==> src/rtl/screen_mem_arbiter.sv <==
// Shares one SDRAM controller port between posted CPU screen writes and VGA word reads.
// At most one controller transaction is outstanding at a time, and every transaction returns through IDLE.
module screen_mem_arbiter #(
  parameter int FIFO_DEPTH = 4,
  parameter int RD_TIMEOUT = 255
) (
  input  logic        clk,
  input  logic        reset,
  input  logic        cpu_we,
  input  logic [14:0] cpu_addr,
  input  logic [15:0] cpu_data,
  output logic        cpu_full,
  input  logic        vga_req,
  input  logic [12:0] vga_addr,
  output logic [15:0] vga_data,
  output logic        vga_valid,
  output logic        mem_req,
  output logic        mem_we,
  output logic [14:0] mem_addr,
  output logic [15:0] mem_d,
  input  logic        mem_ready,
  input  logic [15:0] mem_q,
  input  logic        mem_q_valid,
  output logic [2:0]  err
);

  localparam int PW = (FIFO_DEPTH > 1) ? $clog2(FIFO_DEPTH) : 1;
  localparam int CW = $clog2(FIFO_DEPTH + 1);
  localparam int TW = $clog2(RD_TIMEOUT + 1);

  typedef enum logic [1:0] {IDLE, WR_REQ, RD_REQ, RD_WAIT} state_t;

  state_t        state;
  logic [30:0]   fifo_mem [FIFO_DEPTH];
  logic [PW-1:0] wr_ptr;
  logic [PW-1:0] rd_ptr;
  logic [CW-1:0] count;
  logic          pending;
  logic [12:0]   rd_addr;
  logic [TW-1:0] rd_cnt;

  logic          in_screen;
  logic          full;
  logic          push_req;
  logic          push;
  logic          accept;
  logic          pop;
  logic          in_flight;
  logic [30:0]   head;

  // Screen memory is 0x4000..0x5FFF: top two address bits are 2'b10.
  assign in_screen = (cpu_addr[14:13] == 2'b10);
  assign full      = (count == CW'(FIFO_DEPTH));
  assign push_req  = cpu_we && in_screen;
  assign push      = push_req && !full;
  assign accept    = mem_req && mem_ready;
  assign pop       = (state == WR_REQ) && accept;
  assign in_flight = (state == RD_REQ) || (state == RD_WAIT);
  assign head      = fifo_mem[rd_ptr];
  assign cpu_full  = full;

  function automatic logic [PW-1:0] ptr_next(input logic [PW-1:0] p);
    return (p == PW'(FIFO_DEPTH - 1)) ? '0 : p + 1'b1;
  endfunction

  always_ff @(posedge clk) begin
    if (push) fifo_mem[wr_ptr] <= {cpu_addr, cpu_data};
  end

  always_ff @(posedge clk) begin
    if (reset) begin
      state     <= IDLE;
      wr_ptr    <= '0;
      rd_ptr    <= '0;
      count     <= '0;
      pending   <= 1'b0;
      rd_addr   <= '0;
      rd_cnt    <= '0;
      mem_req   <= 1'b0;
      mem_we    <= 1'b0;
      mem_addr  <= '0;
      mem_d     <= '0;
      vga_data  <= '0;
      vga_valid <= 1'b0;
      err       <= '0;
    end else begin
      vga_valid <= 1'b0;
      if (push) wr_ptr <= ptr_next(wr_ptr);
      if (pop)  rd_ptr <= ptr_next(rd_ptr);
      case ({push, pop})
        2'b10:   count <= count + 1'b1;
        2'b01:   count <= count - 1'b1;
        default: count <= count;
      endcase
      if (push_req && full) err[0] <= 1'b1;
      if (vga_req) begin
        if (pending || in_flight) begin
          err[1] <= 1'b1;
        end else begin
          pending <= 1'b1;
          rd_addr <= vga_addr;
        end
      end

      case (state)
        IDLE: begin
          // A full FIFO outranks a waiting read so the CPU is never stalled indefinitely.
          if (full || (!pending && count != '0)) begin
            mem_req  <= 1'b1;
            mem_we   <= 1'b1;
            mem_addr <= head[30:16];
            mem_d    <= head[15:0];
            state    <= WR_REQ;
          end else if (pending) begin
            mem_req  <= 1'b1;
            mem_we   <= 1'b0;
            mem_addr <= {2'b10, rd_addr};
            state    <= RD_REQ;
          end
        end
        WR_REQ: begin
          if (accept) begin
            mem_req <= 1'b0;
            state   <= IDLE;
          end
        end
        RD_REQ: begin
          if (accept) begin
            mem_req <= 1'b0;
            pending <= 1'b0;
            rd_cnt  <= '0;
            state   <= RD_WAIT;
          end
        end
        RD_WAIT: begin
          if (mem_q_valid) begin
            vga_data  <= mem_q;
            vga_valid <= 1'b1;
            state     <= IDLE;
          end else if (rd_cnt == TW'(RD_TIMEOUT)) begin
            err[2]    <= 1'b1;
            vga_data  <= '0;
            vga_valid <= 1'b1;
            state     <= IDLE;
          end else begin
            rd_cnt <= rd_cnt + 1'b1;
          end
        end
        default: state <= IDLE;
      endcase
    end
  end

endmodule

==> config.mk <==
export PLATFORM = asap7
export DESIGN_NAME = screen_mem_arbiter
export DESIGN_NICKNAME = d
export VERILOG_FILES = /design/src/rtl/screen_mem_arbiter.sv
export SDC_FILE = /design/constraint.sdc
export NUM_CORES = 1
export LEC_CHECK = 0
export ABC_AREA = 1
export ABC_CLOCK_PERIOD_IN_PS = 220
export BUFFER_PORTS_ARGS = -buffer_cell BUFx4_ASAP7_75t_R
export CELL_PAD_IN_SITES_DETAIL_PLACEMENT = 1
export CELL_PAD_IN_SITES_GLOBAL_PLACEMENT = 1
export CORE_UTILIZATION = 45
export CORNER = BC
export CTS_CLUSTER_DIAMETER = 25
export CTS_CLUSTER_SIZE = 24
export DETAILED_ROUTE_END_ITERATION = 10
export HOLD_SLACK_MARGIN = 15.0
export MAX_ROUTING_LAYER = M5
export PLACE_DENSITY_LB_ADDON = 0.1
export SYNTH_ARGS = -nofsm -noshare
export SYNTH_HDL_FRONTEND = slang
export SYNTH_SLANG_ARGS = --single-unit
==> constraint.sdc <==
# times in ps, capacitances in fF
create_clock -name clk -period 220 [get_ports clk]
set_input_delay 22 -clock clk [delete_from_list [all_inputs] [get_ports clk]]
set_output_delay 22 -clock clk [all_outputs]
set_load 5 [all_outputs]
== After elaboration in Yosys (flattened, before gate mapping) ==
Memories as Yosys holds them, arrays and structs flattened. A register that Yosys moved wholly into a read port is not among the register bits.
Index checks and enable logic that the tools add are counted.

* Reductions and logical operators: 29
* Eq/ne operators: 17
* Bitwise logic cells: 3
* $add $sub $neg: 5
* Mux-type cells: 34

{| class="wikitable"
|+ Operators by type and width
! kind !! count
|-
| 16-bit two-way mux || 2
|-
| 15-bit two-way mux || 2
|-
| 8-bit two-way mux || 3
|-
| 2-bit two-way mux || 10
|-
| 8-bit case mux with 2 select lines || 1
|-
| 1-bit two-way mux || 13
|-
| 2-bit equality test, second input constant || 6
|-
| 2-bit AND reduction || 5
|-
| 2-bit nonzero test || 5
|-
| 8-bit by 1-bit adder with 8-bit output, second input constant || 1
|-
| 8-bit equality test, second input constant || 1
|-
| 2-bit inequality test, second input constant || 4
|-
| 2-bit case mux with 4 select lines || 1
|-
| 4-bit AND reduction || 2
|-
| 1-bit logical AND || 6
|-
| 3-bit case mux with 2 select lines || 1
|-
| 3-bit AND reduction || 2
|-
| 2-bit by 1-bit adder with 2-bit output, second input constant || 2
|-
| 2-bit by 1-bit equality test with 1-bit output, second input constant || 2
|-
| 2-bit OR reduction || 2
|-
| 3-bit by 1-bit adder with 3-bit output, second input constant || 1
|-
| 3-bit equality test, second input constant || 1
|-
| 1-bit logical OR || 3
|-
| 3-bit by 2-bit inequality test with 1-bit output, second input constant || 1
|-
| 8 further kinds || 11
|}

* Register bits after elaboration: 84
* Output and inout port bits: 54
* Input bits: 66
* Word-level logic and storage cells: 105
* Bits in writable memories: 124
* Memories kept: 1

{| class="wikitable"
|+ Memories
! memory !! depth !! width !! read ports !! clocked after memory_dff !! wr ports !! line !! text
|-
| fifo_mem || 4 || 31 || 1 || 1 || 1 || 34 || <nowiki>logic [30:0] fifo_mem [FIFO_DEPTH];</nowiki>
|}

== Logic depth before layout (Yosys ltp) ==
Gate-level depths: netlist of run 1.

* Word-level depth: 7
* Mapped depth: 9
* Mapped depth without buffers: 8

== Worst setup path before layout of run 1 ==
OpenSTA, ideal clock, no wires.

* Path type: reg2reg
* From: register count[1]
* To: memory fifo_mem[2][6]
* Path buffers: 1
* Data arrival time: 181.5 ps
* Slack: 23.5 ps
* Clock period less this slack: 196.5 ps
* Required time: 204.9 ps
* Stages on the path, launching flop included: 8
* Library setup time: 15.1 ps
* Path through: DFFHQNx1 -> NAND3x2 -> NAND2x2 -> NOR2x2 -> NAND2x2 -> BUFx4f -> NAND2x1 -> OA21x2

* Word-level cells in the longest chain between the ends: 5

{| class="wikitable"
|+ Ends and longest elaborated chain
! item !! line !! text
|-
| start: declaration || 37 || <nowiki>logic [CW-1:0] count;</nowiki>
|-
| start signal: assignment || 91 || <nowiki>2'b10: count <= count + 1'b1;</nowiki>
|-
| start signal: assignment || 92 || <nowiki>2'b01: count <= count - 1'b1;</nowiki>
|-
| start signal: assignment || 93 || <nowiki>default: count <= count;</nowiki>
|-
| 3-bit equality test || 53 || <nowiki>assign full = (count == CW'(FIFO_DEPTH));</nowiki>
|-
| 1-bit logical NOT || 55 || <nowiki>assign push = push_req && !full;</nowiki>
|-
| 1-bit logical AND || 55 ||
|-
| 1-bit two-way mux || 67 || <nowiki>if (push) fifo_mem[wr_ptr] <= {cpu_addr, cpu_data};</nowiki>
|-
| 1-bit two-way mux (implied by the code) || 67 ||
|-
| end: declaration || 34 ||
|}

Every way passes these cells.

== Final worst setup path of run 1 ==
* From: register count[1]
* To: memory fifo_mem[0][8]

The elaborated chain is that of the path after synthesis.

==> qor_table.md, run 1 <==
| Group | Item | This run |
| --- | --- | --- |
| timing | Period utilization | 0.9614 |
| setup path | Buffers and inverters on the worst path | 3 |
| global route | Vias in the first global route | 10260 |
| setup path | Worst-path fanout max | 27 |
| global route | Total GRT Usage | 0.1275 |
| finish | Layout Area Growth over Synthesis | 24.07% |
| clock network | Clock-pin slew of the registers on the worst-case setup and hold paths | 21 ps |
| timing | Final Critical Period | 211.5 ps |
| timing | Transition time at the pin with the least slew margin | 98.17 ps |
| setup path | Cell with the most instances on the worst path | NAND2x2_ASAP7_75t_R |
| setup path | Sort of element at the end of the critical path | flip-flop |
| synth | Synth cell types | 26 |
| clock network | CTS tree | done |
| power | Total power consumption of the routed design | 3.509 mW |
| global route | First-pass GRT wire length | 5051 um |
| setup path | Number of logic stages on the critical path including buffering | 9 |
| place | PortBufs | 119 |
| finish | Number of fill cells in the layout | 2345 |
| synth | Synth Net Count | 1179 |
| finish | Fraction of layout instances using a drive strength above 1 | 0.4138 |
| worst hold path | Worst hold path stage count | 6 |
| synth | Post-synthesis cell count | 1113 |
| routing | Detailed-route wire length per cell | 1.957 um |
| floorplan | Row cnt | 65 |
| timing | Final setup violation count | 0 |
| clock network | Number of buffers inserted during clock tree synthesis | 12 |
| finish | Net count, final | 1540 |
| synth | Top-count cell post-synth | DFFHQNx1_ASAP7_75t_R |
| routing | Detail Route M4 WL | 140 um |
| routing | Routed via count divided by cell count | 6.452 |
| worst hold path | Hold-critical path endpoint | err[2]$_SDFFE_PP0P_ |
| setup path | FF-to-FF Start | count[1]$_SDFFE_PP0P_ |
| setup path | Data arrival time of the critical path | 269 ps |
| synth | Async SR Flop Fraction | 0 |
| synth | Cell accounting for the most synthesized area | DFFHQNx1_ASAP7_75t_R |
| timing | Unrepaired setup endpoints after global routing | false |
| clock network | Clock latency of the later-clocked register in the worst-skew pair | 67 ps |
| synth | Synthesized area divided by synthesized cell count | 0.1277 um2 |
| worst hold path | Hold path startpoint | mem_q_valid |
| routing | Post-route antenna net violation count | 0 |
| setup path | Chain of cells forming the critical path | BUFx3, NAND3x2, NAND2x2, NOR2x2, NAND2x2, BUFx6f, NAND2x1, OA21x2, BUFx2 |
| place | Placed wire-length estimate | 1983 um |
| routing | Sum of routed wire segments on M2 | 1424 um |
| power | Total power per unit cell area | 19890 nW/um2 |
| setup path | Slowest CP cell | DFFHQNx1_ASAP7_75t_R |
| synth | Most common flop cell mapped by yosys | DFFHQNx1_ASAP7_75t_R |
| timing | Worst setup skew after layout | 5.688 ps |
| clock network | Clock sink count | 210 |
| routing | Wirelength, routed | 3139 um |
| timing | Maximum achievable frequency | 4728 MHz |
| floorplan | Starting density of the core | 0.4573 |
| setup path | Worst Path Required | 278 ps |
| power | Maximum ir drop on the vdd rail | 6285 uV |
| finish | Diodes inserted | 0 |
| setup path | R2R cell count | 9 |
| routing | Iteration-0 DRC count of the detailed router | 139 |
| synth | Top area cells in the synthesized netlist | DFFHQNx1_ASAP7_75t_R (43%), NAND2x1_ASAP7_75t_R (10%), AO21x1_ASAP7_75t_R (9.0%), OA21x2_ASAP7_75t_R (9.0%), NOR2x1_ASAP7_75t_R (5.2%) |
| clock network | CTS Buffer Depth | 3 |
| synth | Proportion of netlist area held by the largest area contributor | 0.4308 |
| run status | Outcome | completed |
| global route | Congestion Overflow GR | 0 |
| setup path | End of the worst register-to-register path | fifo_mem[0][8]$_DFFE_PP_ |
| place | Final weighted congestion in routability-driven placement | 0.5719 |
| routing | Number of detailed-routing iterations run before antenna repair | 3 |
| finish | Util after Layout | 0.5674 |
| floorplan | DIE HEIGHT | 19.77 um |
| routing | Total number of vias | 10349 |
| floorplan | Width of the chip | 19.77 um |
| global route | Maximum number of pins on one net before global-route repair | 50 |
| routing | DRC viols | 0 |
| synth | Number of warnings reported in the yosys synthesis log | 1 |
| synth | Combined area of all synthesized cells | 142.1 um2 |
| setup path | Crit-path leading delay family | simple AND/OR/NAND/NOR gates |
| synth | Sequential fraction of the synthesis area | 0.4308 |
| timing | Max-slew violation total from the final report | 0 |
| worst hold path | Worst hold path class | primary input to flip-flop |
| clock network | Root buf cell | BUFx4_ASAP7_75t_R |
| routing | Routed wl M3 | 1501 um |
| synth | List of most frequent post-synthesis cells | DFFHQNx1_ASAP7_75t_R (210), NAND2x1_ASAP7_75t_R (170), AO21x1_ASAP7_75t_R (146) |
| floorplan | Die outline area | 390.9 um2 |
| setup path | Worst Path Class, Setup | flip-flop to flip-flop |
| setup path | Critical path launch point type | flip-flop |
| timing | Slew Limit Headroom | 0.6932 |
| flow run | Max Cap Violations | 0 |
| power | Lkg Pwr | 117.2 nW |
| setup path | Longest individual stage delay on the worst path | 42 ps |
| timing | Summed negative setup slack over all endpoints | 0 ps |
| floorplan | Core area | 310.8 um2 |
| floorplan | I/O pin total | 120 |
| synth | Synthesized flop and latch total | 210 |
| clock network | Post-CTS sizing | 0 |
| timing | Final hold viol count | 0 |
| clock network | CTS H-tree depth | 1 |
| setup path | R2r setup slk | 9 ps |
## timing repair
| action | CTS | global route |
|---|---|---|
| setup buffers | 2 | 1 |
| gates cloned | 0 | 0 |
| hold buffers | 261 | 0 |
| endpoints found under the hold margin | 182 | 0 |
| endpoints found under the setup margin | 1 | 8 |
| pin swaps | 0 | 1 |
## power breakdown
group | internal [mW] | switching (mW) | leakage (nW) | total [mW]
Combinational | 0.529 | 0.482 | 83.7 | 1.01
Clock | 0.245 | 0.442 | 1.83 | 0.687
Sequential | 1.70 | 0.107 | 31.6 | 1.81
Total | 2.48 | 1.03 | 117 | 3.51
## final cells by class
| cell class | count | area, um2 | area share |
|---|---|---|---|
| sequential | 210 | 61.24 | 0.3472 |
| clock buffer | 13 | 2.056 | 0.01166 |
| timing repair buffer | 418 | 35.37 | 0.2006 |
| clock inverter | 1 | 0.1021 | 0.0005787 |
| inverter | 125 | 5.511 | 0.03125 |
| tap | 130 | 3.791 | 0.02149 |
| multi-input combinational | 707 | 68.29 | 0.3872 |
## flip-flops by register name, summed over array words and instances, names as in the netlist, named ones only
name,cells
mem_we,1
wr_ptr,2
vga_valid,1
rd_cnt,8
mem_addr,15
count,3
mem_d,16
vga_data,16
rd_addr,13
pending,1
mem_req,1
state,2
err,3
fifo_mem,124
rd_ptr,2
## logic make-up (layout without fill, tap and decap cells)
kind of cell    Yosys count  after routing  synth area share
compound gates          384            384            0.2711
flops                   210            210            0.4308
simple gates            323            323            0.2094
buf+inv                 196            557           0.08873
## tightest hold or removal path: stages
cell and delay, ps:
BUFx2_ASAP7_75t_R 10, BUFx4_ASAP7_75t_R 16, INVx1_ASAP7_75t_R 6, AND2x2_ASAP7_75t_R 16, AND3x1_ASAP7_75t_R 12, OA21x2_ASAP7_75t_R 16
## metal layers
layer | vias up | global-route usage | part of all wire
M5 | 0 | 0.01689 | 0.023
M1 | 4284 | - | -
M3 | 273 | 0.2013 | 0.48
M4 | 73 | 0.01507 | 0.045
M6 | 0 | - | 0
M2 | 5719 | 0.2404 | 0.45
M7 | - | - | 0
## worst max path at each step
stage | to | slack [ps] | startpoint
finish | fifo_mem[0][8]$_DFFE_PP_ | 9 | count[1]$_SDFFE_PP0P_
global route | fifo_mem[0][8]$_DFFE_PP_ | 0.8 | count[1]$_SDFFE_PP0P_
CTS | cpu_full | 7 | count[1]$_SDFFE_PP0P_
detailed placement | rd_cnt[4]$_SDFFE_PP0P_ | 13 | rd_cnt[0]$_SDFFE_PP0P_
global placement | rd_cnt[4]$_SDFFE_PP0P_ | 13 | rd_cnt[0]$_SDFFE_PP0P_
floorplan | fifo_mem[2][6]$_DFFE_PP_ | 23 | count[1]$_SDFFE_PP0P_
## per-stage QoR
stage	hold WS [ps]	setup WS [ps]	std cells	instance area (um2)
after floorplan	27.20	23.45	1113	142.1
after global placement	34.44	13.32	1326	154.9
after detailed placement	34.66	13.42	1326	154.9
after CTS	16.14	7.343	1603	176.3
after global routing	16.78	0.7511	1604	176.4
final	18.86	8.501	1604	176.4
## layout by cell type, fill, tap and decap left out
| master | count |
|---|---|
| NAND2x1_ASAP7_75t_R | 170 |
| AND4x1_ASAP7_75t_R | 1 |
| AND3x1_ASAP7_75t_R | 23 |
| INVx2_ASAP7_75t_R | 3 |
| OA211x2_ASAP7_75t_R | 1 |
| BUFx2_ASAP7_75t_R | 261 |
| BUFx8_ASAP7_75t_R | 10 |
| AO32x1_ASAP7_75t_R | 1 |
| BUFx4_ASAP7_75t_R | 122 |
| OAI21x1_ASAP7_75t_R | 50 |
| OA21x2_ASAP7_75t_R | 125 |
| DFFHQNx1_ASAP7_75t_R | 210 |
| NOR3x1_ASAP7_75t_R | 1 |
| NAND2x2_ASAP7_75t_R | 9 |
| AND2x2_ASAP7_75t_R | 23 |
| NOR2x2_ASAP7_75t_R | 4 |
| AO21x1_ASAP7_75t_R | 146 |
| NAND3x2_ASAP7_75t_R | 1 |
| NAND3x1_ASAP7_75t_R | 6 |
| INVx5_ASAP7_75t_R | 1 |
| BUFx3_ASAP7_75t_R | 23 |
| INVx1_ASAP7_75t_R | 122 |
| BUFx6f_ASAP7_75t_R | 15 |
| NOR2x1_ASAP7_75t_R | 84 |
| AO21x2_ASAP7_75t_R | 12 |
| AOI21x1_ASAP7_75t_R | 49 |
| OR4x1_ASAP7_75t_R | 1 |
Power figures use the tool's default switching activity.
==> run 2, diff against run 1 <==
ABC_CLOCK_PERIOD_IN_PS = 210   (was 220)
TNS_END_PERCENT = 1   (was unset)
clock period = 210 ps   (was 220 ps; I/O delays follow)
==> qor_table.md, run 2 (synthesized netlist as in run 1, its figures left out) <==
| Group | Item | This run | Change |
| --- | --- | --- | --- |
| clock network | Root buf cell | BUFx4_ASAP7_75t_R |  |
| finish | Util after Layout | 0.5708 | +0.003424 |
| setup path | Worst Path Class, Setup | flip-flop to flip-flop |  |
| finish | Fraction of layout instances using a drive strength above 1 | 0.4192 | +0.005362 |
| setup path | R2R cell count | 9 | unchanged |
| timing | Slew Limit Headroom | 0.7678 | +0.07461 |
| timing | Period utilization | 0.9720 | +0.01068 |
| routing | Detailed-route wire length per cell | 1.919 um | -1.9% |
| setup path | Critical path launch point type | flip-flop |  |
| floorplan | Core area | 310.8 um2 | unchanged |
| clock network | CTS H-tree depth | 1 | unchanged |
| finish | Sequential standard cell area | 61.25 um2 | about the same |
| timing | Transition time at the pin with the least slew margin | 74.30 ps | -23.88 ps |
| power | Maximum ir drop on the vdd rail | 6176 uV | -1.7% |
| setup path | R2r setup slk | 6 ps | -3 ps |
| finish | Regs by FF count | fifo_mem (124), mem_d (16), vga_data (16) |  |
| timing | Maximum achievable frequency | 4899 MHz | +3.6% |
| routing | Number of detailed-routing iterations run before antenna repair | 3 | unchanged |
| power | Total power per unit cell area | 20640 nW/um2 | +3.7% |
| place | PortBufs | 119 | unchanged |
| finish | Commonest non-fill, non-tap cells in the layout | BUFx2_ASAP7_75t_R (251), DFFHQNx1_ASAP7_75t_R (209), NAND2x1_ASAP7_75t_R (168), AO21x1_ASAP7_75t_R (146), OA21x2_ASAP7_75t_R (125) |  |
| power | Total power consumption of the routed design | 3.662 mW | +4.4% |
| setup path | Cell with the most instances on the worst path | NAND2x2_ASAP7_75t_R |  |
| worst hold path | Worst hold path stage count | 6 | unchanged |
| setup path | Slowest CP cell | DFFHQNx1_ASAP7_75t_R |  |
| global route | Maximum number of pins on one net before global-route repair | 40 | -20% |
| floorplan | I/O pin total | 120 | unchanged |
| setup path | Data arrival time of the critical path | 264 ps | -6 ps |
| clock network | Number of buffers inserted during clock tree synthesis | 12 | unchanged |
| timing | Final hold viol count | 0 | unchanged |
| timing | Max-slew violation total from the final report | 0 | unchanged |
| setup path | FF-to-FF Start | count[1]$_SDFFE_PP0P_ |  |
| finish | Layout Area Growth over Synthesis | 24.82% |  |
| routing | Post-route antenna net violation count | 0 | unchanged |
| place | Number of placed instances, taps included | 1333 | +0.53% |
| global route | Total GRT Usage | 0.1253 | -0.002199 |
| finish | Number of fill cells in the layout | 2348 | +0.13% |
| floorplan | Starting density of the core | 0.4573 | unchanged |
| floorplan | Die outline area | 390.9 um2 | unchanged |
| routing | DRC viols | 0 | unchanged |
| flow run | Max Cap Violations | 0 | unchanged |
| setup path | Crit-path leading delay family | simple AND/OR/NAND/NOR gates |  |
| worst hold path | Hold path startpoint | mem_q_valid |  |
| worst hold path | Worst hold path class | primary input to flip-flop |  |
| place | Placed wire-length estimate | 1994 um | +0.59% |
| timing | Worst setup skew after layout | 4.272 ps | -1.416 ps |
| global route | Vias in the first global route | 10158 | -0.99% |
| finish | Diodes inserted | 0 | unchanged |
| clock network | CTS tree | done |  |
| setup path | Worst-path fanout max | 29 | +7.4% |
| clock network | Clock sink count | 210 | unchanged |
| routing | Detail Route M4 WL | 148 um | +5.7% |
| timing | Summed negative setup slack over all endpoints | 0 ps | unchanged |
| routing | Total number of vias | 10236 | -1.1% |
| routing | Routed wl M3 | 1488 um | -0.87% |
| routing | Top sig layer | M5 |  |
| finish | Flip-flop count of the largest register after layout | 124 | unchanged |
| finish | Cell area after layout | 177.4 um2 | +0.60% |
| finish | Most common cell after layout, fill and taps aside | BUFx2_ASAP7_75t_R |  |
| global route | Congestion Overflow GR | 0 | unchanged |
| setup path | Longest individual stage delay on the worst path | 41 ps | about the same |
| setup path | Chain of cells forming the critical path | BUFx3, NAND3x2, NAND2x2, NOR2x2, NAND2x2, BUFx12f, NAND2x1, OA21x2, BUFx2 |  |
| place | Pre-CTS setup slack | 7.757 ps | -5.659 ps |
| routing | Iteration-0 DRC count of the detailed router | 162 | +17% |
| floorplan | Width of the chip | 19.77 um | unchanged |
| routing | Routed via count divided by cell count | 6.362 | -1.4% |
| setup path | Worst Path Required | 269 ps | -8 ps |
| clock network | Clock-pin slew of the registers on the worst-case setup and hold paths | 21 ps | about the same |
| place | Total placed instance area | 155.6 um2 | +0.47% |
| setup path | Sort of element at the end of the critical path | flip-flop |  |
| finish | Net count, final | 1545 | +0.32% |
| timing | Worst hold-check slack | 18.28 ps | -0.5851 ps |
| worst hold path | Hold-critical path endpoint | err[2]$_SDFFE_PP0P_ |  |
| timing | Setup slack after layout | 5.871 ps | -2.630 ps |
| floorplan | Row cnt | 65 | unchanged |
| timing | Final Critical Period | 204.1 ps | -7.370 ps |
| run status | Outcome | completed |  |
| timing | Final setup violation count | 0 | unchanged |
| finish | Register bank with the most flops | fifo_mem |  |
| routing | Sum of routed wire segments on M2 | 1367 um | -4.0% |
| setup path | Buffers and inverters on the worst path | 3 | unchanged |
| floorplan | DIE HEIGHT | 19.77 um | unchanged |
| power | Lkg Pwr | 119.1 nW | +1.6% |
| setup path | End of the worst register-to-register path | fifo_mem[3][8]$_DFFE_PP_ |  |
| place | Final weighted congestion in routability-driven placement | 0.5784 | +1.1% |
| clock network | Clock latency of the later-clocked register in the worst-skew pair | 66 ps | about the same |
| clock network | CTS Buffer Depth | 3 | unchanged |
| global route | First-pass GRT wire length | 4956 um | -1.9% |
| finish | Final Non-Filler Cells | 1609 | +0.31% |
| setup path | Number of logic stages on the critical path including buffering | 9 | unchanged |
| finish | Area used by multi-input combinational logic | 68.53 um2 | +0.34% |
| routing | Wirelength, routed | 3088 um | -1.6% |
[run 2: changes by cell type in the layout (fill, tap and decap cells not counted)]
cell                  delta
NAND2x2_ASAP7_75t_R      +2
BUFx12f_ASAP7_75t_R      +1
NOR2x1_ASAP7_75t_R       -2
DFFHQNx2_ASAP7_75t_R     +1
BUFx2_ASAP7_75t_R       -10
NOR2x2_ASAP7_75t_R       +2
NAND2x1_ASAP7_75t_R      -2
BUFx6f_ASAP7_75t_R       +1
DFFHQNx1_ASAP7_75t_R     -1
BUFx3_ASAP7_75t_R       +13
[run 2: final cells by class]
class / instances / area share
Clock buffer: 13 / 0.01159
Sequential cell: 210 / 0.3452
Clock inverter: 1 / 0.0005752
Tap cell: 130 / 0.02137
Timing Repair Buffer: 423 / 0.2040
Multi-Input combinational cell: 707 / 0.3862
Inverter: 125 / 0.03106
[run 2: power breakdown]
| part | internal, mW | switching (mW) | total (mW) |
|---|---|---|---|
| combinational | 0.546 | 0.499 | 1.05 |
| sequential | 1.78 | 0.112 | 1.90 |
| clock | 0.257 | 0.464 | 0.721 |
[run 2: repair_timing]
| action | in CTS | in global routing |
|---|---|---|
| resized for setup | 0 | 7 |
| endpoints found under the hold margin | 185 | 0 |
| pin swaps | 0 | 6 |
| setup endpoints to repair | 1 | 35 |
| setup buffers | 2 | 9 |
| hold buffers | 251 | 0 |
[run 2: tightest hold or removal path, cell delays in order]
cell	delay (ps)
BUFx2_ASAP7_75t_R	10
BUFx4_ASAP7_75t_R	16
INVx1_ASAP7_75t_R	6
AND2x2_ASAP7_75t_R	16
AND3x1_ASAP7_75t_R	12
OA21x2_ASAP7_75t_R	16
[run 2: worst max-delay path by stage]
stage,slack [ps],endpoint,from
after floorplan,13,fifo_mem[2][6]$_DFFE_PP_,count[1]$_SDFFE_PP0P_
after global placement,8,fifo_mem[0][8]$_DFFE_PP_,count[2]$_SDFFE_PP0P_
after detailed placement,8,fifo_mem[0][14]$_DFFE_PP_,count[2]$_SDFFE_PP0P_
after CTS,3,fifo_mem[3][8]$_DFFE_PP_,count[1]$_SDFFE_PP0P_
after global routing,-0.002,fifo_mem[0][17]$_DFFE_PP_,count[2]$_SDFFE_PP0P_
final,6,fifo_mem[3][8]$_DFFE_PP_,count[1]$_SDFFE_PP0P_
[run 2: metal layers]
layer  GRT usage  up-vias
M7             -        -
M6             -        0
M5       0.01657        0
M4       0.01426       76
M3        0.2024      305
M2        0.2315     5561
M1             -     4294
==> run 3, diff against run 2 <==
BUFFER_PORTS_ARGS = unset   (was -buffer_cell BUFx4_ASAP7_75t_R)
DONT_BUFFER_PORTS = 1   (was unset)
==> qor_table.md, run 3 (synthesized netlist as in run 1, its figures left out) <==
| Group | Item | This run | Change |
| --- | --- | --- | --- |
| run status | Outcome | completed |  |
| finish | Final Non-Filler Cells | 1595 | -0.87% |
| finish | Register bank with the most flops | fifo_mem |  |
| timing | Slew Limit Headroom | 0.4337 | -0.3341 |
| timing | Worst hold-check slack | 16.03 ps | -2.248 ps |
| power | Maximum ir drop on the vdd rail | 6432 uV | +4.1% |
| finish | Flip-flop count of the largest register after layout | 124 | unchanged |
| floorplan | DIE HEIGHT | 19.77 um | unchanged |
| timing | Maximum achievable frequency | 4770 MHz | -2.6% |
| routing | Routed wl M3 | 1576 um | +5.9% |
| power | Total power consumption of the routed design | 3.604 mW | -1.6% |
| routing | Wirelength, routed | 3227 um | +4.5% |
| finish | Regs by FF count | fifo_mem (124), mem_d (16), vga_data (16) |  |
| finish | Net count, final | 1531 | -0.91% |
| routing | Detailed-route wire length per cell | 2.023 um | +5.4% |
| place | Placed wire-length estimate | 1946 um | -2.4% |
| worst hold path | Worst hold path class | primary input to flip-flop |  |
| finish | Diodes inserted | 0 | unchanged |
| finish | Util after Layout | 0.5549 | -0.01590 |
| setup path | Critical path launch point type | flip-flop |  |
| clock network | CTS Buffer Depth | 3 | unchanged |
| finish | Commonest non-fill, non-tap cells in the layout | BUFx2_ASAP7_75t_R (363), DFFHQNx1_ASAP7_75t_R (209), NAND2x1_ASAP7_75t_R (170), AO21x1_ASAP7_75t_R (146), OA21x2_ASAP7_75t_R (125) |  |
| finish | Layout Area Growth over Synthesis | 21.35% |  |
| timing | Final hold viol count | 0 | unchanged |
| place | Final weighted congestion in routability-driven placement | 0.5920 | +2.4% |
| global route | Vias in the first global route | 9621 | -5.3% |
| clock network | Number of buffers inserted during clock tree synthesis | 12 | unchanged |
| power | Total power per unit cell area | 20890 nW/um2 | +1.2% |
| timing | Final setup violation count | 0 | unchanged |
| routing | Total number of vias | 10257 | +0.21% |
| global route | Total GRT Usage | 0.1212 | -0.004110 |
| floorplan | Row cnt | 65 | unchanged |
| place | PortBufs | 0 | -100% |
| routing | DRC viols | 0 | unchanged |
| global route | Congestion Overflow GR | 0 | unchanged |
| finish | Fraction of layout instances using a drive strength above 1 | 0.4116 | -0.007598 |
| setup path | Worst Path Class, Setup | flip-flop to flip-flop |  |
| timing | Transition time at the pin with the least slew margin | 181.2 ps | +106.9 ps |
| floorplan | Die outline area | 390.9 um2 | unchanged |
| worst hold path | Hold path startpoint | reset |  |
| routing | Sum of routed wire segments on M2 | 1394 um | +2.0% |
| clock network | Clock-pin slew of the registers on the worst-case setup and hold paths | 28 ps | +7 ps |
| routing | Iteration-0 DRC count of the detailed router | 160 | -1.2% |
| routing | Routed via count divided by cell count | 6.431 | +1.1% |
| timing | Final Critical Period | 209.6 ps | +5.508 ps |
| power | Lkg Pwr | 112.6 nW | -5.4% |
| global route | Maximum number of pins on one net before global-route repair | 46 | +15% |
| timing | Max-slew violation total from the final report | 0 | unchanged |
| timing | Unrepaired setup endpoints after global routing | true |  |
| setup path | Worst Path Required | 268 ps | about the same |
| setup path | Sort of element at the end of the critical path | flip-flop |  |
| routing | Post-route antenna net violation count | 0 | unchanged |
| setup path | Start point of the critical path | count[0]$_SDFFE_PP0P_ |  |
| floorplan | I/O pin total | 120 | unchanged |
| finish | Cell area after layout | 172.5 um2 | -2.8% |
| floorplan | Starting density of the core | 0.4573 | unchanged |
| timing | Worst setup skew after layout | 6.939 ps | +2.668 ps |
| clock network | Clock sink count | 210 | unchanged |
| floorplan | Core area | 310.8 um2 | unchanged |
| clock network | CTS tree | done |  |
| routing | Number of detailed-routing iterations run before antenna repair | 4 | +1 |
| timing | Period utilization | 0.9983 | +0.02623 |
| clock network | CTS H-tree depth | 1 | unchanged |
| setup path | Data arrival time of the critical path | 268 ps | +4 ps |
| clock network | Clock latency of the later-clocked register in the worst-skew pair | 70 ps | +3 ps |
| floorplan | Width of the chip | 19.77 um | unchanged |
| timing | Setup slack after layout | 0.3632 ps | -5.508 ps |
| place | Total placed instance area | 143.4 um2 | -7.9% |
| finish | Most common cell after layout, fill and taps aside | BUFx2_ASAP7_75t_R |  |
| global route | First-pass GRT wire length | 4783 um | -3.5% |
| flow run | Max Cap Violations | 0 | unchanged |
| setup path | Worst-path fanout max | 14 | -52% |
| place | Number of placed instances, taps included | 1214 | -8.9% |
| clock network | Root buf cell | BUFx4_ASAP7_75t_R |  |
| place | Pre-CTS setup slack | 9.532 ps | +1.774 ps |
| routing | Detail Route M4 WL | 166 um | +12% |
| timing | Summed negative setup slack over all endpoints | 0 ps | unchanged |
| setup path | FF-to-FF Start | count[0]$_SDFFE_PP0P_ |  |
run 3: changes by cell type in the layout (fill, tap and decap cells not counted), sizes merged:
| cell | before | now |
|---|---|---|
| BUF | 436 | 422 |
run 3: critical path, stage by stage, from the launching register on:
cell and delay, ps:
DFFHQNx1_ASAP7_75t_R 44, BUFx3_ASAP7_75t_R 17, NAND3x2_ASAP7_75t_R 11, NAND2x2_ASAP7_75t_R 21
NOR2x2_ASAP7_75t_R 21, NAND2x2_ASAP7_75t_R 15, BUFx3_ASAP7_75t_R 25, OA21x2_ASAP7_75t_R 22
BUFx2_ASAP7_75t_R 13
run 3: final cells by class:
class	instances	area (um2)
inverters	125	5.511
fillers	2369	138.4
multi-input cells	707	68.35
flip-flops and latches	210	61.25
repair buffers	409	31.42
clock buffers	13	2.056
well taps	130	3.791
clock inverters	1	0.1021
run 3: report_power, final:
group          switching (mW)  internal [mW]  total, mW  leakage, nW
clock                   0.462          0.257      0.719         1.83
sequential              0.111           1.79       1.90         31.6
combinational           0.500          0.489      0.989         79.2
total                    1.07           2.53       3.60          113
run 3: repair_timing:
action / in CTS / in global routing
hold endpoints to repair: 206 / 43
resized for setup: 0 / 4
setup endpoints to repair: 1 / 18
pin swaps: 0 / 2
setup buffers: 1 / 3
hold buffers: 248 / 115
run 3: path summary, 6_finish.rpt:
path                          endpoint  slack [ps]  cells past startpoint
min reg2reg  fifo_mem[0][29]$_DFFE_PP_          34                      1
max          fifo_mem[0][24]$_DFFE_PP_         0.4                      8
min             rd_cnt[0]$_SDFFE_PP0P_          16                      2
max reg2reg  fifo_mem[0][24]$_DFFE_PP_         0.4                      8
run 3: metal layers:
| layer | global-route usage | part of all wire | vias to the layer above |
|---|---|---|---|
| M7 | - | 0 | - |
| M1 | - | - | 4266 |
| M4 | 0.01858 | 0.051 | 79 |
| M3 | 0.1947 | 0.49 | 286 |
| M2 | 0.2214 | 0.43 | 5626 |
| M5 | 0.01553 | 0.028 | 0 |
| M6 | - | 0 | 0 |
